--- config.mk ---
export PLATFORM = asap7
export DESIGN_NAME = cell_decoder
export DESIGN_NICKNAME = d
export VERILOG_FILES = /design/src/rtl/cell_decoder.sv
export SDC_FILE = /design/constraint.sdc
export NUM_CORES = 1
export LEC_CHECK = 0
export ABC_AREA = 1
export ABC_CLOCK_PERIOD_IN_PS = 700
export BUFFER_PORTS_ARGS = -buffer_cell BUFx2_ASAP7_75t_R
export CORE_ASPECT_RATIO = 1.1
export CORE_MARGIN = 1.2
export CORE_UTILIZATION = 35
export CORNER = TC
export DETAILED_ROUTE_END_ITERATION = 6
export PLACE_DENSITY = 0.58
export SETUP_SLACK_MARGIN = 50.0
export SLEW_MARGIN = 20
export SYNTH_ARGS = -nofsm -noshare
export SYNTH_HDL_FRONTEND = slang
export SYNTH_SLANG_ARGS = --single-unit
--- constraint.sdc ---
# times in ps, capacitances in fF
create_clock -name clk -period 700 [get_ports clk]
set_input_delay 35 -clock clk [delete_from_list [all_inputs] [get_ports clk]]
set_output_delay 35 -clock clk [all_outputs]
set_load 1 [all_outputs]
--- src/rtl/cell_decoder.sv ---
// cell_decoder: decodes a stream of pixel writes into a 7x7 board of tile states.
// A tile is reported once all 225 of its interior pixels arrive consecutively
// with one colour. Optional macro CELL_DECODER_ERR_EN adds the abort_count and
// err_pulse outputs.
//
// state  | meaning
// IDLE   | no tile in progress
// ACCUM  | counting matching pixels of the latched tile
// REPORT | one-cycle tile report, board write
module cell_decoder (
    input  logic       clk,
    input  logic       resetGame,
    input  logic       writeEn,
    input  logic [7:0] x_in,
    input  logic [6:0] y_in,
    input  logic [2:0] colour_in,
    input  logic [2:0] query_col,
    input  logic [2:0] query_row,
    output logic [1:0] query_state,
    output logic       cell_valid,
    output logic [2:0] cell_col,
    output logic [2:0] cell_row,
    output logic [1:0] cell_state
`ifdef CELL_DECODER_ERR_EN
    ,
    output logic [7:0] abort_count,
    output logic       err_pulse
`endif
);

    typedef enum logic [1:0] {
        S_IDLE   = 2'd0,
        S_ACCUM  = 2'd1,
        S_REPORT = 2'd2
    } state_t;

    localparam logic [7:0] TILE_PIXELS = 8'd225;

    state_t     r_state;
    state_t     w_state_next;
    logic [7:0] r_count;
    logic [2:0] r_col;
    logic [2:0] r_row;
    logic [2:0] r_colour;
    logic [1:0] r_board [0:6][0:6];

    logic       w_in_grid;
    logic       w_accept;
    logic       w_match;
    logic [6:0] w_dx;
    logic [6:0] w_dy;
    logic [2:0] w_col;
    logic [2:0] w_row;

    function automatic logic [1:0] colour_to_state(input logic [2:0] c);
        case (c)
            3'b111:  return 2'b00;
            3'b100:  return 2'b01;
            3'b110:  return 2'b10;
            default: return 2'b11;
        endcase
    endfunction

    // The grid spans at most 112 pixels per axis, so 7-bit offsets suffice
    // once the in-grid test has passed.
    assign w_in_grid = (x_in >= 8'd25) && (x_in <= 8'd136) &&
                       (y_in >= 7'd10) && (y_in <= 7'd121);
    assign w_dx      = 7'(x_in - 8'd25);
    assign w_dy      = y_in - 7'd10;
    assign w_col     = w_dx[6:4];
    assign w_row     = w_dy[6:4];
    assign w_accept  = writeEn && w_in_grid &&
                       (w_dx[3:0] != 4'hF) && (w_dy[3:0] != 4'hF);
    assign w_match   = (w_col == r_col) && (w_row == r_row) && (colour_in == r_colour);

    // State register
    always_ff @(posedge clk) begin
        if (resetGame) r_state <= S_IDLE;
        else           r_state <= w_state_next;
    end

    // Next-state logic; REPORT behaves like IDLE so a pixel in that cycle is not lost
    always_comb begin
        w_state_next = r_state;
        case (r_state)
            S_IDLE, S_REPORT: w_state_next = w_accept ? S_ACCUM : S_IDLE;
            S_ACCUM: begin
                if (w_accept && w_match && (r_count == TILE_PIXELS - 8'd1))
                    w_state_next = S_REPORT;
                else
                    w_state_next = S_ACCUM;
            end
            default: w_state_next = S_IDLE;
        endcase
    end

    // Output logic
    always_comb begin
        cell_valid = (r_state == S_REPORT);
`ifdef CELL_DECODER_ERR_EN
        err_pulse  = (r_state == S_REPORT) && (cell_state == 2'b11);
`endif
    end

    // Tile latch and matching-pixel counter
    always_ff @(posedge clk) begin
        if (resetGame) begin
            r_count  <= 8'd0;
            r_col    <= 3'd0;
            r_row    <= 3'd0;
            r_colour <= 3'd0;
        end else if (r_state == S_ACCUM) begin
            if (w_accept && w_match) begin
                r_count <= (r_count >= TILE_PIXELS) ? TILE_PIXELS : r_count + 8'd1;
            end else if (w_accept) begin
                r_col    <= w_col;
                r_row    <= w_row;
                r_colour <= colour_in;
                r_count  <= 8'd1;
            end
        end else if (w_accept) begin
            r_col    <= w_col;
            r_row    <= w_row;
            r_colour <= colour_in;
            r_count  <= 8'd1;
        end else begin
            r_count  <= 8'd0;
        end
    end

    // Report registers load on entry to REPORT and hold until the next report
    always_ff @(posedge clk) begin
        if (resetGame) begin
            cell_col   <= 3'd0;
            cell_row   <= 3'd0;
            cell_state <= 2'b00;
        end else if ((r_state == S_ACCUM) && (w_state_next == S_REPORT)) begin
            cell_col   <= r_col;
            cell_row   <= r_row;
            cell_state <= colour_to_state(r_colour);
        end
    end

    // Board storage, written at the end of the REPORT cycle
    always_ff @(posedge clk) begin
        if (resetGame) begin
            for (int r = 0; r < 7; r++)
                for (int c = 0; c < 7; c++)
                    r_board[r][c] <= 2'b00;
        end else if ((r_state == S_REPORT) && (cell_row < 3'd7) && (cell_col < 3'd7)) begin
            r_board[cell_row][cell_col] <= cell_state;
        end
    end

    assign query_state = ((query_row < 3'd7) && (query_col < 3'd7)) ?
                         r_board[query_row][query_col] : 2'b00;

`ifdef CELL_DECODER_ERR_EN
    // Count aborted tiles, saturating
    always_ff @(posedge clk) begin
        if (resetGame)
            abort_count <= 8'd0;
        else if ((r_state == S_ACCUM) && w_accept && !w_match && (abort_count != 8'hFF))
            abort_count <= abort_count + 8'd1;
    end
`endif

endmodule

== Word-level counts from Yosys, hierarchy flattened ==
Memories as Yosys holds them, arrays and structs flattened.
Index checks and enable logic that the tools add are counted.

* Register bits: 27
* Latch bits: 0
* RAM bits: 98
* Bits in read-only memories: 0
* Bits of input ports: 27
* Output and inout port bits: 11
* Word-level logic and storage cells: 90
* Memories kept: 1

* Add/subtract/negate cells: 3
* Multiply operators: 0
* Div/mod/pow operators: 0
* $lt $le $gt $ge: 12
* Equality and inequality tests: 14
* Shift-type cells: 0
* Muxes and demuxes: 32
* Bitwise logic cells: 2
* Reduce and logical (&&, ||, !) cells: 18

{| class="wikitable"
|+ Memories
! memory !! words !! width !! rd ports !! clocked after memory_dff !! wr ports !! line !! RTL
|-
| r_board || 7 || 14 || 1 || 0 || 7 || 45 || <nowiki>logic [1:0] r_board [0:6][0:6];</nowiki>
|}

{| class="wikitable"
|+ Operators with widths
! kind !! count
|-
| two-way mux 14 bit || 3
|-
| two-way mux 8 bit || 4
|-
| two-way mux 3 bit || 10
|-
| logical AND 1 bit || 15
|-
| OR reduction 14 bit || 1
|-
| < comparator 3 bit (second input constant) || 4
|-
| two-way mux 2 bit || 5
|-
| == test 3 bit || 3
|-
| == test 3 bit (second input constant) || 3
|-
| adder 8 x 1 -> 8 bit (second input constant) || 1
|-
| == test 8 bit (second input constant) || 1
|-
| greater-or-equal comparator 4 bit (second input constant) || 2
|-
| greater-or-equal comparator 8 x 5 -> 1 bit (second input constant) || 1
|-
| greater-or-equal comparator 8 bit (second input constant) || 1
|-
| less-or-equal comparator 8 bit (second input constant) || 1
|-
| != test 4 bit (second input constant) || 2
|-
| NOT 3 -> 4 bit || 2
|-
| greater-or-equal comparator 7 x 4 -> 1 bit (second input constant) || 1
|-
| less-or-equal comparator 7 bit (second input constant) || 1
|-
| subtractor 7 x 4 -> 7 bit (second input constant) || 1
|-
| subtractor 7 x 5 -> 7 bit (second input constant) || 1
|-
| binary-select mux 2 bit (select 3 bit) || 1
|-
| demux 2 bit (select 3 bit) || 1
|-
| two-way mux 1 bit || 6
|-
| 9 further kinds || 10
|}

== Logic depth before layout (Yosys ltp) ==
Gate-level depths: netlist (run 1).

* Word-level depth: 13
* Gate-level depth with buffers: 13
* Depth with buffers taken out: 12

== Worst setup path after synthesis (run 1) ==
OpenSTA, ideal clock, no wires.

* Kind: reg2reg
* Start point: register cell_col[1]
* End point: memory r_board[0][0] in the netlist's numbering
* Arrival: 287.3 ps
* Data required time: 679.7 ps
* Setup slack: 392.4 ps
* Cell stages (with the launch flop): 10
* Buffers on the path: 0
* Path through: DFFHQNx1 -> INVx1 -> NAND2x1 -> OA21x2 -> AND3x1 -> NAND2x1 -> NOR2x1 -> NAND2x1 -> NAND2x1 -> OAI22x1

{| class="wikitable"
|+ RTL lines
! what !! line !! RTL
|-
| start, declared || 21 || <nowiki>output logic [2:0] cell_col,</nowiki>
|-
| start signal, assigned || 138 || <nowiki>cell_col <= r_col;</nowiki>
|-
| end, declared || 45 ||
|}

== Final worst setup path (run 1) ==
* Start point: input port query_row[1]
* End point: output port query_state[1]

* Word-level cells in the longest chain between the ends: 5
* Elaborated cells between the ends (all ways): 7
* Classes of those cells: 1 x order compare; 4 x mux; 1 x reduce/logical; 1 x memory

{| class="wikitable"
|+ RTL lines
! what !! line !! RTL
|-
| start, declared || 18 || <nowiki>input logic [2:0] query_row,</nowiki>
|-
| memory read (7 x 14 bit) || -- ||
|-
| binary-select mux 2 bit (select 3 bit) || 156 || <nowiki>r_board[query_row][query_col] : 2'b00;</nowiki>
|-
| two-way mux 2 bit (not written as such) (2 in series) || 156 ||
|-
| two-way mux 2 bit * || 155 || <nowiki>assign query_state = ((query_row < 3'd7) && (query_col < 3'd7)) ?</nowiki>
|-
| end, declared || 19 || <nowiki>output logic [1:0] query_state,</nowiki>
|}

Mark *: on every way between the ends. The rest lies on a longest branch, timed or not. The select of a mux whose other input is x is not followed.

==> results of run 1 <==
==> Yosys cell counts (all sizes together) <==
master	count	area share
AOI211	2	0.0034
OR4	1	0.00099
XOR2	8	0.013
AO21	103	0.087
NOR2	57	0.056
BUF	47	0.035
OA21	12	0.012
OAI21	37	0.042
OR2	2	0.0025
OR3	13	0.011
DFFHQN	125	0.35
AND3	22	0.019
AOI21	19	0.021
NAND3	11	0.020
NOR3	4	0.0062
OAI22	98	0.14
INV	59	0.026
NAND2	146	0.13
AND2	28	0.025
AO32	4	0.0045
==> layout make-up <==
class                      count  area, sq um  area share
inverter                      59         2.68      0.0235
clock inverter                 9         1.24      0.0109
multi-input combinational    567         60.7       0.533
timing repair buffer          53         3.94      0.0345
clock buffer                  22         5.09      0.0446
sequential                   125         36.5       0.320
tap                          132         3.85      0.0338
==> worst paths after layout <==
path                                                  start                          end  slack [ps]  cells past startpoint
worst max register to register     r_colour[1]$_SDFFE_PP0P_        r_col[0]$_SDFFE_PP0P_         356                      9
worst min-delay path                                y_in[6]        r_row[2]$_SDFFE_PP0P_           5                      5
worst max-delay path                           query_row[1]               query_state[1]         282                     10
worst min register to register  r_board[3][6]$_SDFFCE_PN0P_  r_board[3][6]$_SDFFCE_PN0P_          51                      1
==> through the flow <==
| step | cells | power (uW) |
|---|---|---|
| 3_5_place_dp | 925 | 283 |
| 6_report | 967 | 543 |
| 2_1_floorplan | 798 | 275 |
| 4_1_cts | 967 | 546 |
| 3_3_place_gp | 925 | 282 |
| 5_1_grt | 967 | 555 |
==> report_power, final <==
part,internal (uW),switching (uW)
sequential,214,1.54
clock,163,104
combinational,24.2,36.5
==> cells by family (layout without fill, tap and decap cells) <==
group / after synthesis / after routing / share of synthesized area
flip-flops: 125 / 125 / 0.352
AND/OR/NAND/NOR: 284 / 284 / 0.266
XOR/XNOR: 8 / 8 / 0.0125
AO/OA/AOI/OAI: 275 / 275 / 0.308
buffers and inverters: 106 / 143 / 0.0610
==> tightest hold or removal path, cell delays in order <==
cell and delay (ps):
BUFx2 19, XOR2x1 15, INVx1 10, OAI21x1 14
NOR2x2 9
==> sequential cells by signal, indices dropped and copies added, names as in the netlist <==
register / count
r_count: 8
cell_col: 3
cell_row: 3
cell_state: 2
r_row: 3
r_board: 98
r_colour: 3
r_col: 3
r_state: 2
==> per-layer routing <==
metal	part of all wire	track usage	routed length (um)
M2	0.44	0.158	893
M3	0.48	0.126	972
M4	0.071	0.0243	144
M5	0.0094	0.0114	19
M6	0	0	0
M7	0	0	0
==> flow_metrics.tcl, run 1 <==
set metrics [dict create \
    status "completed" \
    drc 0 \
    crit_type "in2out" \
    start_util 0.356 \
    grt_pass1_wl_um 3190 \
    setup_tns_ps 0 \
    post_drt_wl_per_cell_um 2.10 \
    cts_buffers 17 \
    cpLargestDelayFamily "buffers and inverters" \
    period_share 0.598 \
    hold_path_class "in2reg" \
    cts_tree "built" \
    design_area_sq_um 114 \
    hold_viol 0 \
    grt_overflow 0 \
    avgSynthCellArea_sq_um 0.130 \
    leakage_uw 0.0910 \
    cp.buffers_inverters 3 \
    fp.dieH_um 20.4 \
    relSlewSlack 0.327 \
    rsz0062_at_grt "no" \
    setup_violations 0 \
    critPathLaunchType "input port" \
    ios 38 \
    die-area_sq_um 384 \
    gp_congestion 0.515 \
    drtIter0Drc 94 \
    layout_common_cells "141 x NAND2x1, 123 x DFFHQNx1, 103 x AO21x1" \
    maxCapViolations 0 \
    root_buffer "BUFx4" \
    drive_above_1_share 0.193 \
    synth-seq-area-share 0.352 \
    tightest_slew_ps 215 \
    cts_sinks 125 \
    peakVddDrop_uv 2200 \
    placementRows 66 \
    grt_max_degree 54 \
    io_buffers 37 \
    wl_um 2030 \
    endpoint_kind "primary output" \
    core-area_sq_um 291 \
    final_common_cell "NAND2x1" \
    cpMostUsedCell "AO21x1" \
    syn_to_final_growth_pct 10.2 \
    grt_pass1_vias 6357 \
    nets 850 \
    num-fill-cells 1425 \
    postCtsSetupBuffers 0 \
    slowest_delay_ps 111 \
    clkTransAtPathRegs_ps 16 \
    critPathMaxFanout 28 \
    track_usage 0.0655 \
    setup_slack_ps 282 \
    place_ws_ps 288 \
    place_area_sq_um 107 \
    required_ps 665 \
    die_w_um 18.8 \
    htree_levels 4 \
    cts_hold_buffers 11 \
    postSynthCellCount 798 \
    clock_skew_ps 5.99 \
    worstSkewPairLatency_ps 85 \
    first_pass_iters 3 \
    period_minus_slack_ps 418 \
    crit_path_top_delay_cell "INVx1" \
    power.density_nw_per_um2 4770 \
    dp_hpwl_um 1420 \
    synth_nets 825 \
    cts.path.max_buffers 2 \
    diodes 0 \
    postRouteAntennaNets 0 \
    holdWs_ps 5.28 \
    yosys_warnings 3 \
    synth_seq_cells 125 \
    crit_path_cell_trace "BUFx2, INVx1, AO21x1, AO21x1, AO21x1, AO21x1, AOI21x1, NOR2x1, AOI21x1, BUFx2" \
    worstPathArrival_ps 383 \
    fmax_mhz 2390 \
    avgViaCountPerCell 7.04 \
    postCtsResizedCells 0 \
    vias 6803 \
    ys_types 30 \
    drv_slew 0 \
    syn_area_sq_um 103 \
    utilization 0.392 \
]
(Power assumes the default switching activity.)
==> run 2: changes to the inputs <==
- ABC_CLOCK_PERIOD_IN_PS: 700 -> 440
- clock period: 700 -> 440 ps (I/O delays scaled with it)
==> run 2 against run 1 <==
Against the previous run: critical path depth stayed put; register-to-register slack worse by 270 ps; combinational power is 63% higher; global-route usage hardly changed; highest routed layer unchanged; largest power group unchanged; utilization is 0.32 points higher; non-clock buffer count is 9 higher; sequential cell count stayed put; clock power is 64% higher; final area is 0.82% higher; worst setup slack worse by 190 ps; final cell count is 1.0% higher.
==> flow_metrics.tcl, run 2 (same netlist as run 1, synthesis figures left out) <==
set metrics [dict create \
    utilization 0.395 \
    endpoint "r_colour[0]$_SDFFE_PP0P_" \
    drv_slew 0 \
    placementRows 66 \
    power.density_nw_per_um2 7650 \
    setup_tns_ps 0 \
    nets 859 \
    htree_levels 4 \
    start_util 0.356 \
    fmax_mhz 2850 \
    startpoint "r_colour[1]$_SDFFE_PP0P_" \
    drtIter0Drc 133 \
    cts_hold_buffers 16 \
    rsz0062_at_grt "no" \
    cts_buffers 17 \
    vias 6850 \
    grt_max_degree 68 \
    relSlewSlack 0.446 \
    worstSkewPairLatency_ps 85 \
    period_share 0.796 \
    root_buffer "BUFx4" \
    clkTransAtPathRegs_ps 16 \
    io_buffers 37 \
    critPathMaxFanout 18 \
    maxCapViolations 0 \
    fp.dieH_um 20.4 \
    status "completed" \
    die-area_sq_um 384 \
    holdPathStages 6 \
    die_w_um 18.8 \
    grt_pass1_vias 6519 \
    ios 38 \
    avgViaCountPerCell 7.01 \
    core-area_sq_um 291 \
    period_minus_slack_ps 350 \
    peakVddDrop_uv 2730 \
    grt_pass1_wl_um 3220 \
    endpoint_kind "flip-flop" \
    clock_skew_ps 5.70 \
    drc 0 \
    rr_worst_depth 10 \
    cts.path.max_buffers 2 \
    hold_viol 0 \
    leakage_uw 0.0926 \
    largest_register_ff_count 98 \
    postCtsResizedCells 0 \
    drive_above_1_share 0.202 \
    top_regs "r_board: 98 flops, r_count: 8 flops" \
    grt_overflow 0 \
    wl_um 2020 \
    holdWs_ps 1.51 \
    gp_congestion 0.520 \
    postCtsSetupBuffers 0 \
    r2r_setup_slack_ps 90 \
    post_drt_wl_per_cell_um 2.07 \
    r2r_start "r_colour[1]$_SDFFE_PP0P_" \
    hold_path_class "in2reg" \
    diodes 0 \
    required_ps 515 \
    tightest_slew_ps 177 \
    layout_common_cells "141 x NAND2x1, 123 x DFFHQNx1, 103 x AO21x1" \
    postRouteAntennaNets 0 \
    critPathLaunchType "flip-flop" \
    crit_type "reg2reg" \
    setup_violations 0 \
    cts_tree "built" \
    first_pass_iters 4 \
    track_usage 0.0658 \
    worstPathArrival_ps 426 \
    dp_hpwl_um 1380 \
    syn_to_final_growth_pct 11.1 \
    reg2reg_to "r_colour[0]$_SDFFE_PP0P_" \
    cts_sinks 125 \
    largest-register "r_board" \
    final_common_cell "NAND2x1" \
]
-- run 2: area by class of cell --
type	instances	area, sq um
Clock buffer	25	5.72
Clock inverter	7	0.656
Fill cell	1414	176
Inverter	59	2.68
Multi-Input combinational cell	567	60.7
Sequential cell	125	36.5
Tap cell	132	3.85
Timing Repair Buffer	62	4.83
-- run 2: metrics by stage --
step / power [uW] / instances / instance area [sq um] / setup slack, ps
2_1_floorplan: 437 / 798 / 103 / 132
3_3_place_gp: 451 / 929 / 107 / 92.5
3_5_place_dp: 451 / 929 / 107 / 88.3
4_1_cts: 884 / 977 / 115 / 89.5
5_1_grt: 899 / 977 / 115 / 75.6
6_report: 879 / 977 / 115 / 89.5
-- run 2: worst min path at each step --
stage / start / end / slack [ps]
finish: writeEn / r_count[0]$_SDFFE_PP0P_ / 2
global route: x_in[4] / r_col[0]$_SDFFE_PP0P_ / 1
CTS: writeEn / r_count[0]$_SDFFE_PP0P_ / 0.7
detailed placement: r_board[4][6]$_SDFFCE_PN0P_ / r_board[4][6]$_SDFFCE_PN0P_ / 51
global placement: r_board[4][8]$_SDFFCE_PN0P_ / r_board[4][8]$_SDFFCE_PN0P_ / 50
floorplan: colour_in[0] / r_colour[0]$_SDFFE_PP0P_ / 31
-- run 2: per-layer routing --
layer,up-vias,wire [um],GRT usage,part of all wire
M1,2798,-,-,-
M2,3829,872,0.154,0.43
M3,202,991,0.130,0.49
M4,21,135,0.0246,0.067
M5,0,20,0.0120,0.0099
M6,0,0,0,0
M7,-,0,0,0
-- run 2: report_power, final --
group | switching, uW | total (uW) | internal [uW] | leakage [uW]
logic | 59.3 | 99.2 | 39.9 | 0.0557
clock network | 154 | 437 | 283 | 0.00951
registers | 2.40 | 343 | 341 | 0.0275
-- run 2: worst max-delay path: stages (launching register included) --
cell and delay (ps):
DFFHQNx1 65, XOR2x2 42, AND3x1 33, AND2x2 27, NAND3x1 10, NOR2x1 13
NAND2x1 13, OAI21x1 70, OAI21x1 22, BUFx2 28, NOR2x2 9
